### src/rtl/counter_seq_pkg.sv
// Shared definitions for the counter sequencer: command encodings, FSM states,
// default sizing and the prescaler width helper.
package counter_seq_pkg;

  localparam int unsigned DEF_WIDTH = 4;
  localparam int unsigned DEF_DIV   = 1;

  localparam logic [1:0] OP_RUN    = 2'b00;
  localparam logic [1:0] OP_PAUSE  = 2'b01;
  localparam logic [1:0] OP_RESUME = 2'b10;
  localparam logic [1:0] OP_CLEAR  = 2'b11;

  typedef enum logic [1:0] {
    S_IDLE,
    S_RUN,
    S_PAUSED,
    S_DONE
  } state_e;

  // A divide-by-one prescaler still needs a 1-bit register to stay legal.
  function automatic int unsigned presc_width(input int unsigned div);
    return (div > 1) ? $clog2(div) : 1;
  endfunction

endpackage

### src/rtl/en_counter.sv
// WIDTH-bit synchronous counter with enable and synchronous clear, flagging
// when the next increment lands on the target and when it is at all-ones.
module en_counter
  import counter_seq_pkg::*;
#(
  parameter int unsigned WIDTH = DEF_WIDTH
) (
  input  logic             clk,
  input  logic             reset,
  input  logic             i_en,
  input  logic             i_clr,
  input  logic [WIDTH-1:0] i_target,
  output logic [WIDTH-1:0] o_count,
  output logic             o_hit,
  output logic             o_all_ones
);

  logic [WIDTH-1:0] r_count;
  logic [WIDTH-1:0] w_next;

  assign w_next     = r_count + WIDTH'(1);
  assign o_count    = r_count;
  assign o_hit      = (w_next == i_target);
  assign o_all_ones = &r_count;

  always_ff @(posedge clk or posedge reset) begin
    if (reset) begin
      r_count <= '0;
    end else if (i_clr) begin
      r_count <= '0;
    end else if (i_en) begin
      r_count <= w_next;
    end
  end

endmodule

### src/rtl/counter_sequencer.sv
// Command-driven run/pause/resume/clear sequencer around en_counter, with a
// clock-enable prescaler and one-cycle done/wrap pulses.
module counter_sequencer
  import counter_seq_pkg::*;
#(
  parameter int unsigned WIDTH = DEF_WIDTH,
  parameter int unsigned DIV   = DEF_DIV
) (
  input  logic             clk,
  input  logic             reset,
  input  logic             cmd_valid,
  output logic             cmd_ready,
  input  logic [1:0]       cmd_op,
  input  logic [WIDTH-1:0] cmd_target,
  output logic [WIDTH-1:0] count,
  output logic             busy,
  output logic             paused,
  output logic             done,
  output logic             wrap
);

  localparam int unsigned   PW        = presc_width(DIV);
  localparam logic [PW-1:0] PRESC_MAX = PW'(DIV - 1);

  state_e           r_state, w_state_nxt;
  logic [PW-1:0]    r_presc;
  logic [WIDTH-1:0] r_target;
  logic             r_done, r_wrap;

  logic w_acc, w_cnt_en, w_cnt_clr, w_presc_clr, w_presc_inc;
  logic w_load, w_done_nxt, w_wrap_nxt, w_hit, w_all_ones;

  assign cmd_ready = (r_state != S_DONE);
  assign w_acc     = cmd_valid && cmd_ready;
  assign busy      = (r_state == S_RUN) || (r_state == S_PAUSED);
  assign paused    = (r_state == S_PAUSED);
  assign done      = r_done;
  assign wrap      = r_wrap;

  always_comb begin
    w_state_nxt = r_state;
    w_cnt_en    = 1'b0;
    w_cnt_clr   = 1'b0;
    w_presc_clr = 1'b0;
    w_presc_inc = 1'b0;
    w_load      = 1'b0;
    w_done_nxt  = 1'b0;
    w_wrap_nxt  = 1'b0;
    // An accepted command pre-empts any counting step in the same cycle.
    if (w_acc) begin
      case (cmd_op)
        OP_RUN: begin
          w_load      = 1'b1;
          w_cnt_clr   = 1'b1;
          w_presc_clr = 1'b1;
          w_state_nxt = S_RUN;
        end
        OP_PAUSE:  if (r_state == S_RUN)    w_state_nxt = S_PAUSED;
        OP_RESUME: if (r_state == S_PAUSED) w_state_nxt = S_RUN;
        default: begin
          w_cnt_clr   = 1'b1;
          w_presc_clr = 1'b1;
          w_state_nxt = S_IDLE;
        end
      endcase
    end else begin
      case (r_state)
        S_RUN: begin
          if (r_presc == PRESC_MAX) begin
            w_presc_clr = 1'b1;
            w_cnt_en    = 1'b1;
            if (r_target != '0) begin
              if (w_hit) begin
                w_done_nxt  = 1'b1;
                w_state_nxt = S_DONE;
              end
            end else begin
              w_wrap_nxt = w_all_ones;
            end
          end else begin
            w_presc_inc = 1'b1;
          end
        end
        S_DONE:  w_state_nxt = S_IDLE;
        default: w_state_nxt = r_state;
      endcase
    end
  end

  always_ff @(posedge clk or posedge reset) begin
    if (reset) begin
      r_state  <= S_IDLE;
      r_presc  <= '0;
      r_target <= '0;
      r_done   <= 1'b0;
      r_wrap   <= 1'b0;
    end else begin
      r_state <= w_state_nxt;
      if (w_presc_clr) begin
        r_presc <= '0;
      end else if (w_presc_inc) begin
        r_presc <= r_presc + PW'(1);
      end
      if (w_load) begin
        r_target <= cmd_target;
      end
      r_done <= w_done_nxt;
      r_wrap <= w_wrap_nxt;
    end
  end

  en_counter #(
    .WIDTH(WIDTH)
  ) u_cnt (
    .clk       (clk),
    .reset     (reset),
    .i_en      (w_cnt_en),
    .i_clr     (w_cnt_clr),
    .i_target  (r_target),
    .o_count   (count),
    .o_hit     (w_hit),
    .o_all_ones(w_all_ones)
  );

endmodule
### config.mk
export PLATFORM = asap7
export DESIGN_NAME = counter_sequencer
export DESIGN_NICKNAME = d
export VERILOG_FILES = /design/src/rtl/counter_seq_pkg.sv /design/src/rtl/en_counter.sv /design/src/rtl/counter_sequencer.sv
export SDC_FILE = /design/constraint.sdc
export NUM_CORES = 1
export LEC_CHECK = 0
export ABC_AREA = 1
export BUFFER_PORTS_ARGS = -buffer_cell BUFx3_ASAP7_75t_R
export CELL_PAD_IN_SITES_DETAIL_PLACEMENT = 2
export CELL_PAD_IN_SITES_GLOBAL_PLACEMENT = 2
export CORE_MARGIN = 1
export CORE_UTILIZATION = 30
export CORNER = TC
export CTS_CLUSTER_SIZE = 16
export DETAILED_ROUTE_END_ITERATION = 6
export PLACE_DENSITY_LB_ADDON = 0.1
export SLEW_MARGIN = 40
export SYNTH_ARGS = -nofsm -noshare
export SYNTH_HDL_FRONTEND = slang
export SYNTH_HIERARCHICAL = 1
export SYNTH_MINIMUM_KEEP_SIZE = 0
export SYNTH_SLANG_ARGS = --single-unit
export TNS_END_PERCENT = 10
### constraint.sdc
# times in ps, capacitances in fF
create_clock -name clk -period 330 [get_ports clk]
set_clock_uncertainty 5 [all_clocks]
set_input_delay 66 -clock clk [delete_from_list [all_inputs] [get_ports clk]]
set_output_delay 66 -clock clk [all_outputs]
set_load 0.5 [all_outputs]
==> out/metrics.cfg, run 1 <==
[final_layout]
fin_nets = 156
layout_common_cells = 21 x BUFx3, 18 x INVx1, 13 x DFFASRHQNx1, 13 x TIEHIx1
final_common_cell = BUFx3
drive_gt1_share_pct = 41.1
syn_to_final_growth_pct = 26.8
diodes = 0

[global_route]
grt_pass1_vias = 1055
grt_usage_pct = 4.76
grt_overflow = 0
grt_max_degree = 10
grt_pass1_wl_um = 469

[placed_design]
dp_slack_ps = 14.2
hpwl_um = 238
io_buffer_count = 17
gp_congestion = 0.489

[cts]
cts_tree = done
insertion_delay_ps = 42
ctsHoldBuffers = 0
clockRootBuffer = BUFx2
path_clk_slew_ps = 25
numCtsBuffers = 3
cts.sinks = 13
h-tree-depth = 1
cts_buffer_depth = 2

[route]
wl_m4_um = 17
m3_length_um = 137
wirelength_um = 278
first_iter_violations = 21
drtAntennaViolNets = 0
wire_per_inst_um = 1.42
drt-m2-wl_um = 113
first_pass_iters = 2
top_layer_used = M5
drc_errors = 0
viasPerCell = 4.86
vias = 953

[critical_path]
path_delay_family = simple AND/OR/NAND/NOR gates
worst-path-max-fanout = 6
r2r-end = r_state[0]$_DFFE_PP0P_
crit_slowest_cell = DFFASRHQNx1
slowest_delay_ps = 77
crit_path_end_kind = flop
cp_common_cell = OAI21x1
startpoint = u_cnt/o_count[1]$_DFFE_PP0P_
critPathBufInv = 2
r2r_slack_ps = 14
worstReg2RegStart = u_cnt/o_count[1]$_DFFE_PP0P_
critPathLaunchType = flop
worstPathRequired_ps = 350
rr_worst_depth = 11
worstSetupPathType = flop to flop
critPathArrivalTime_ps = 336
cp_cell_sequence = NOR2x2, XOR2x2, NOR2x1, OAI21x1, NOR2x2, AND2x2, INVx1, OAI21x1, INVx2, OAI21x1, NAND2x2

[sta]
worstMarginPinSlew_ps = 90.8
max_freq_mhz = 3170
maxSlewViolCount = 0
fin_crit_ps = 316
finalSetupViolations = 0
setup_tns_ps = 0
slew_headroom_pct = 71.6
hold_slack_ps = 18.7
finalWorstSetupSlack_ps = 14.4
hold_violations = 0
finalCritPeriodShare_pct = 95.6
rsz0062_at_grt = false

[logic_synthesis]
synth-adder-area-share_pct = 0
yosysUniqueCellTypes = 22
synth_compound_area_share_pct = 16.0
synthXorXnorAreaFrac_pct = 5.48
ys_ff_latch = 13
synth_area_um2 = 14.6
ys.flop_type = DFFASRHQNx1
synth_comb_area_leader = simple AND/OR/NAND/NOR gates
yosys.area_share.simple_pct = 34.7
syn_area_per_cell_um2 = 0.132
seq_area_frac_synth_pct = 33.7
yosysWarningCount = 33
async_reset_ff_share_pct = 100
netlist_instances = 111

[power_and_ir_drop]
ir_worst_vdd_v = 0.00186
power.leakage_nw = 12.6
sw_frac_of_total_pct = 45.1
p_int_mw = 0.168
p_per_area_nw_per_um2 = 16500
p_clk_share_pct = 9.0
switching_power_mw = 0.138
seqPwrFrac_pct = 26.6
p_comb_share_pct = 64.3

[outcome]
status = complete, no violations

[floorplan]
core-area_um2 = 46.7
fp.dieW_um = 8.99
ios = 18
die-area_um2 = 80.7
row_count = 25
die_height_um = 8.99
initial_utilization_pct = 31.4

[job]
cap_viol_max_count = 0

[min_path]
hold_path.class = primary input to asynchronous set/reset pin

## power groups by stage
stage          logic, mW  registers, mW  clock network, mW
6_report           0.197         0.0816             0.0277
5_1_grt            0.209         0.0829             0.0305
4_1_cts            0.198         0.0822             0.0289
3_5_place_dp       0.197         0.0835                  0
3_3_place_gp       0.194         0.0831                  0
2_1_floorplan      0.146         0.0895                  0
## metal layers
metal | vias up | GRT usage [%]
M2 | 515 | 10.4
M4 | 15 | 1.89
M1 | 392 | -
M5 | 0 | 1.32
M7 | - | 0
M6 | 0 | 0
M3 | 31 | 9.47
## flip-flops by register name, indices dropped and copies added (netlist names)
name and cells:
r_state 2, r_presc 1, wrap 1, done 1, r_target 4, u_cnt/o_count 4
## timing repair
item,CTS,global route
resized for setup,0,0
setup buffers,0,1
endpoints found under the setup margin,0,1
## metrics by stage
| step | utilization (%) | power (mW) | instance area [um2] | std cells |
|---|---|---|---|---|
| 2_1_floorplan | - | 0.236 | 15.1 | 122 |
| 3_3_place_gp | 39.0 | 0.277 | 18.2 | 191 |
| 3_5_place_dp | 39.0 | 0.281 | 18.2 | 191 |
| 4_1_cts | 39.6 | 0.309 | 18.5 | 195 |
| 5_1_grt | 39.8 | 0.322 | 18.6 | 196 |
| 6_report | 39.8 | 0.307 | 18.6 | 196 |
## area by class of cell
| type | count | area [um2] |
|---|---|---|
| Sequential cell | 13 | 4.93 |
| Timing Repair Buffer | 21 | 1.84 |
| Tap cell | 50 | 1.46 |
| Clock buffer | 4 | 0.292 |
| Multi-Input combinational cell | 70 | 8.22 |
| Inverter | 25 | 1.25 |
| Tie cell | 13 | 0.569 |
| Fill cell | 303 | 28.1 |
## synthesized netlist by cell type (all sizes together) (3+ instances only)
| master | number | share of area, % |
|---|---|---|
| AND3 | 3 | 1.8 |
| XOR2 | 5 | 5.5 |
| INV | 25 | 8.6 |
| NAND2 | 14 | 10 |
| OA21 | 5 | 3.5 |
| AND2 | 7 | 4.6 |
| NOR2 | 14 | 10 |
| OAI21 | 7 | 5.6 |
| DFFASRHQN | 13 | 34 |
| NAND3 | 4 | 4.4 |
| AOI21 | 4 | 3.2 |
## how the worst max path moves through the flow
stage	end	slack, ps	cells after the start
after global placement	r_state[0]$_DFFE_PP0P_	22	12
after floorplan	r_state[0]$_DFFE_PP0P_	19	11
after detailed placement	r_state[0]$_DFFE_PP0P_	14	11
after global routing	r_state[0]$_DFFE_PP0P_	1	11
final	r_state[0]$_DFFE_PP0P_	14	11
after CTS	r_state[0]$_DFFE_PP0P_	11	11
## cells by family after synthesis
| group | Yosys count |
|---|---|
| flops | 13 |
| xor+xnor | 5 |
| other cells | 2 |
| buf+inv | 26 |
| simple gates | 44 |
| compound gates | 21 |
Power figures use the tool's default switching activity.
==> run 2: changes to the inputs <==
- BUFFER_PORTS_ARGS: -buffer_cell BUFx3_ASAP7_75t_R -> -buffer_cell BUFx2_ASAP7_75t_R
==> run 2 against run 1 <==
Register-to-register slack improved by 2 ps; highest routed layer unchanged; sequential cell count did not move; final cell count rose by 0.51%; sequential share of layout area rose by 0.23 points; largest power group unchanged; count of clock-buffer cells in the layout did not move; maximum frequency rose by 0.50%; clock power rose by 2%; via count rose by 2.3%; die area did not move; critical endpoint unchanged.
==> out/metrics.cfg, run 2 (synthesized netlist as in run 1, its figures left out) <==
[critical_path]
worst-path-max-fanout = 6  ; unchanged
critPathLaunchType = flop
critPathArrivalTime_ps = 335  ; about the same
worstPathRequired_ps = 351  ; about the same
crit_slowest_cell = DFFASRHQNx1
crit_path_end_kind = flop
worstSetupPathType = flop to flop
critPathBufInv = 2  ; unchanged
path_delay_family = simple AND/OR/NAND/NOR gates
cp_common_cell = OAI21x1
cp_cell_sequence = NOR2x2, XOR2x2, NOR2x1, OAI21x1, NOR2x2, AND2x2, INVx1, OAI21x1, INVx2, OAI21x1, NAND2x2
slowest_delay_ps = 77  ; about the same

[final_layout]
layout_common_cells = 21 x BUFx2, 18 x INVx1, 13 x DFFASRHQNx1, 13 x TIEHIx1
fin_nets = 157  ; +0.64%
final_area_um2 = 18.4  ; -0.86%
diodes = 0  ; unchanged
seq_area_um2 = 4.93  ; unchanged
drive_gt1_share_pct = 41.5  ; +0.40 points
fill_cells = 303  ; unchanged
syn_to_final_growth_pct = 25.7
multi_input_area_um2 = 8.22  ; unchanged
final_common_cell = BUFx2
final_core_util_pct = 39.4  ; -0.34 points

[power_and_ir_drop]
p_per_area_nw_per_um2 = 16500  ; -0.14%
switching_power_mw = 0.139  ; +0.40%
ir_worst_vdd_v = 0.00204  ; +9.6%
seqPwrFrac_pct = 27.0  ; +0.4 points
p_comb_share_pct = 63.7  ; -0.6 points
p_int_mw = 0.165  ; -2.2%
power.leakage_nw = 12.0  ; -4.7%
p_clk_share_pct = 9.3  ; +0.3 points
sw_frac_of_total_pct = 45.8  ; +0.64 points

[cts]
h-tree-depth = 1  ; unchanged
postCtsSetupBuffers = 0  ; unchanged
cts_tree = done
cts_buffer_depth = 2  ; unchanged
cts_resized = 0  ; unchanged
numCtsBuffers = 3  ; unchanged
clockRootBuffer = BUFx2
ctsHoldBuffers = 0  ; unchanged
path_clk_slew_ps = 26  ; about the same
cts.sinks = 13  ; unchanged
insertion_delay_ps = 42  ; about the same

[floorplan]
core-area_um2 = 46.7  ; unchanged
die_height_um = 8.99  ; unchanged
fp.dieW_um = 8.99  ; unchanged
die-area_um2 = 80.7  ; unchanged
ios = 18  ; unchanged
row_count = 25  ; unchanged
initial_utilization_pct = 31.4  ; unchanged

[sta]
finalCritPeriodShare_pct = 95.1  ; -0.48 points
maxSlewViolCount = 0  ; unchanged
setup_tns_ps = 0  ; unchanged
rsz0062_at_grt = false
slew_headroom_pct = 72.6  ; +0.97 points
finalWorstSetupSlack_ps = 16.0  ; +1.58 ps
hold_slack_ps = 20.1  ; +1.39 ps
worstMarginPinSlew_ps = 87.7  ; -3.10 ps
max_freq_mhz = 3180  ; +0.50%
fin_crit_ps = 314  ; -1.58 ps
hold_violations = 0  ; unchanged
finalSetupViolations = 0  ; unchanged

[route]
first_iter_violations = 6  ; -71%
wire_per_inst_um = 1.44  ; +1.3%
wirelength_um = 283  ; +1.8%
drc_errors = 0  ; unchanged
viasPerCell = 4.95  ; +1.8%
drtAntennaViolNets = 0  ; unchanged
vias = 975  ; +2.3%
first_pass_iters = 2  ; unchanged

[global_route]
grt_max_degree = 10  ; unchanged
grt_pass1_wl_um = 460  ; -1.9%
grt_pass1_vias = 1034  ; -2.0%
grt_usage_pct = 4.71  ; -0.046 points
grt_overflow = 0  ; unchanged

[placed_design]
hpwl_um = 245  ; +2.9%
io_buffer_count = 17  ; unchanged
dp_slack_ps = 13.7  ; -0.483 ps
gp_congestion = 0.496  ; +1.4%
dpl-instance-area_um2 = 17.9  ; -1.4%

[outcome]
status = complete, no violations

[job]
cap_viol_max_count = 0  ; unchanged

[min_path]
hold_path.class = primary input to asynchronous set/reset pin

==> run 2: cell types whose count changed in the layout (fill, tap and decap cells not counted), sizes merged <==
cell,before,now
BUF,25,26
==> run 2: power groups by stage <==
stage	combinational (mW)	sequential (mW)	clock, mW
floorplan	0.146	0.0895	0
global placement	0.188	0.0831	0
detailed placement	0.191	0.0836	0
CTS	0.192	0.0824	0.0287
global route	0.204	0.0833	0.0299
finish	0.193	0.0819	0.0283
==> run 2: area by class of cell <==
cell class	count	area share [%]
Clock buffer	4	1.58
Inverter	25	6.81
Multi-Input combinational cell	70	44.7
Sequential cell	13	26.8
Tap cell	50	7.92
Tie cell	13	3.09
Timing Repair Buffer	22	9.11
==> run 2: per-stage QoR <==
stage | power, mW | std cells
after global routing | 0.317 | 197
after floorplan | 0.236 | 122
after global placement | 0.271 | 191
after CTS | 0.303 | 195
final | 0.303 | 197
after detailed placement | 0.275 | 191
==> run 2: final timing paths <==
| kind | start | end | slack [ps] | cells after the start |
|---|---|---|---|---|
| max | u_cnt/o_count[1]$_DFFE_PP0P_ | r_state[0]$_DFFE_PP0P_ | 16 | 11 |
| max reg2reg | u_cnt/o_count[1]$_DFFE_PP0P_ | r_state[0]$_DFFE_PP0P_ | 16 | 11 |
| min reg2reg | r_presc$_DFFE_PP0P_ | r_presc$_DFFE_PP0P_ | 70 | 1 |
| min in group clk | cmd_target[2] | r_target[2]$_DFFE_PP0P_ | 38 | 2 |
| min | reset | u_cnt/o_count[3]$_DFFE_PP0P_ | 20 | 2 |
| max in group asynchronous | reset | r_target[0]$_DFFE_PP0P_ | 262 | 2 |
==> run 2: worst register-to-register path: stages (launching register included) <==
cell	delay (ps)
DFFASRHQNx1	77
NOR2x2	34
XOR2x2	44
NOR2x1	11
OAI21x1	19
NOR2x2	11
AND2x2	21
INVx1	11
OAI21x1	19
INVx2	16
OAI21x1	15
NAND2x2	15
==> run 2: routing by layer <==
metal / vias up / track usage (%) / wire, um
M1: 394 / - / -
M2: 534 / 9.70 / 110
M3: 32 / 9.63 / 144
M4: 15 / 1.52 / 13
M5: 0 / 1.98 / 13
M6: 0 / 0 / 0
M7: - / 0 / 0
==> run 3: changes to the inputs <==
- CTS_BUF_LIST: default -> BUFx8_ASAP7_75t_R
==> run 3 against run 2 <==
Die area unchanged; first-iteration DRC count is 17% lower; register-to-register slack barely moved; total power is 5.3% higher; worst setup slack worse by 0.40 ps; combinational power is 2% lower; global-route usage about the same; utilization up 0.22 points; critical path type unchanged; largest cell class unchanged; largest power group unchanged.
==> out/metrics.cfg, run 3 (synthesized netlist as in run 1, its figures left out) <==
[outcome]
status = complete, no violations

[critical_path]
worstPathRequired_ps = 351  ; about the same
worstSetupPathType = flop to flop
worstReg2RegStart = u_cnt/o_count[1]$_DFFE_PP0P_
rr_worst_depth = 11  ; unchanged
worst-path-max-fanout = 6  ; unchanged
critPathLaunchType = flop
cp_cell_sequence = NOR2x2, XOR2x2, NOR2x1, OAI21x1, NOR2x2, AND2x2, INVx1, OAI21x1, INVx2, OAI21x1, NAND2x2
critPathArrivalTime_ps = 335  ; about the same
crit_path_end_kind = flop
slowest_delay_ps = 75  ; -3 ps
cp_common_cell = OAI21x1
crit_slowest_cell = DFFASRHQNx1
startpoint = u_cnt/o_count[1]$_DFFE_PP0P_

[cts]
cts.sinks = 13  ; unchanged
path_clk_slew_ps = 13  ; -13 ps
postCtsSetupBuffers = 0  ; unchanged
cts_tree = done
numCtsBuffers = 3  ; unchanged
cts_resized = 0  ; unchanged
ctsHoldBuffers = 0  ; unchanged
h-tree-depth = 1  ; unchanged
cts_buffer_depth = 2  ; unchanged
clockRootBuffer = BUFx8
insertion_delay_ps = 43  ; about the same

[floorplan]
die-area_um2 = 80.7  ; unchanged
die_height_um = 8.99  ; unchanged
fp.dieW_um = 8.99  ; unchanged
initial_utilization_pct = 31.4  ; unchanged
ios = 18  ; unchanged
core-area_um2 = 46.7  ; unchanged
row_count = 25  ; unchanged

[final_layout]
layout_common_cells = 19 x INVx1, 17 x BUFx2, 13 x DFFASRHQNx1, 13 x TIEHIx1
seq_area_um2 = 4.93  ; unchanged
fin_nets = 155  ; -1.3%
diodes = 0  ; unchanged
multi_input_area_um2 = 8.22  ; unchanged
final_common_cell = INVx1
drive_gt1_share_pct = 40.0  ; -1.5 points
fill_cells = 299  ; -1.3%
syn_to_final_growth_pct = 26.4

[global_route]
grt_overflow = 0  ; unchanged
grt_pass1_wl_um = 457  ; -0.65%
use_m3_pct = 9.63  ; unchanged
grt_util_m4_pct = 1.52  ; unchanged
grt_usage_pct = 4.69  ; -0.018 points
grt_use_m2_pct = 9.61  ; -0.094 points
top_usage_layer = M3
grt_pass1_vias = 1036  ; +0.19%
grt_max_degree = 10  ; unchanged

[sta]
setup_tns_ps = 0  ; unchanged
fin_crit_ps = 314  ; +0.402 ps
hold_slack_ps = 24.2  ; +4.08 ps
rsz0062_at_grt = false
worstMarginPinSlew_ps = 87.7  ; -0.0229 ps
hold_violations = 0  ; unchanged
max_freq_mhz = 3180  ; -0.13%
finalSetupViolations = 0  ; unchanged
slew_headroom_pct = 72.6  ; about the same
finalCritPeriodShare_pct = 95.3  ; +0.12 points
maxSlewViolCount = 0  ; unchanged

[power_and_ir_drop]
p_per_area_nw_per_um2 = 17300  ; +4.7%
p_comb_share_pct = 59.1  ; -4.6 points
ir_worst_vdd_v = 0.00243  ; +19%
p_int_mw = 0.181  ; +9.8%
switching_power_mw = 0.139  ; about the same
finalPower_mw = 0.320  ; +5.3%
seqPwrFrac_pct = 25.8  ; -1.2 points
sw_frac_of_total_pct = 43.5  ; -2.3 points
p_clk_share_pct = 15.1  ; +5.8 points
power.leakage_nw = 12.2  ; +1.8%

[route]
drc_errors = 0  ; unchanged
vias = 966  ; -0.92%
first_pass_iters = 2  ; unchanged
first_iter_violations = 5  ; -1
wire_per_inst_um = 1.44  ; +0.31%
wirelength_um = 281  ; -0.71%
viasPerCell = 4.95  ; about the same
drtAntennaViolNets = 0  ; unchanged

[placed_design]
gp_congestion = 0.496  ; unchanged
io_buffer_count = 17  ; unchanged
hpwl_um = 245  ; unchanged

[min_path]
hold_path.class = primary input to asynchronous set/reset pin

[job]
cap_viol_max_count = 0  ; unchanged

run 3: cell count changes in the layout (fill, tap and decap cells not counted):
cell	change
BUFx2	-4
BUFx8	+3
BUFx3	-2
INVx1	+1
run 3: power by group through the flow:
stage | registers (mW) | logic [mW] | clock network [mW]
finish | 0.0826 | 0.189 | 0.0482
global route | 0.0841 | 0.199 | 0.0500
CTS | 0.0829 | 0.192 | 0.0488
detailed placement | 0.0836 | 0.191 | 0
global placement | 0.0831 | 0.188 | 0
floorplan | 0.0895 | 0.146 | 0
run 3: per-stage QoR:
| step | instances | worst slack [ps] | util, % | cell area [um2] |
|---|---|---|---|---|
| final | 195 | 15.6 | 39.7 | 18.5 |
| after global routing | 195 | 3.05 | 39.7 | 18.5 |
| after CTS | 195 | 13.6 | 39.7 | 18.5 |
| after detailed placement | 191 | 13.7 | 38.4 | 17.9 |
| after global placement | 191 | 21.6 | 38.4 | 17.9 |
| after floorplan | 122 | 19.3 | - | 15.1 |
run 3: path summary, 6_finish.rpt:
check                                          endpoint  slack, ps
max in group asynchronous        r_state[0]$_DFFE_PP0P_        262
min in group clk                r_target[1]$_DFFE_PP0P_         41
setup reg to reg                 r_state[0]$_DFFE_PP0P_         16
setup / recovery                 r_state[0]$_DFFE_PP0P_         16
hold reg to reg                     r_presc$_DFFE_PP0P_         71
hold / removal             u_cnt/o_count[2]$_DFFE_PP0P_         24
run 3: worst max-delay path, delay by kind of cell (launching register included):
family,cells,cell delay (ps)
DFF,1,75
buffers and inverters,2,27
and+or+nand+nor,5,92
AOI/OAI and AO/OA,3,53
xor gates and xnor gates,1,43
run 3: layer usage:
| metal | part of all wire, % | wire length [um] |
|---|---|---|
| M6 | 0 | 0 |
| M3 | 50 | 141 |
| M5 | 5.0 | 14 |
| M2 | 40 | 111 |
| M7 | 0 | 0 |
| M4 | 4.6 | 13 |
run 3: cell type report:
cell class	count	share of cell area, %
clock buffer	3	2.84
inverter	25	6.78
timing repair buffer	20	8.12
clock inverter	1	0.236
tap	50	7.88
tie	13	3.07
sequential	13	26.6
multi-input combinational	70	44.4
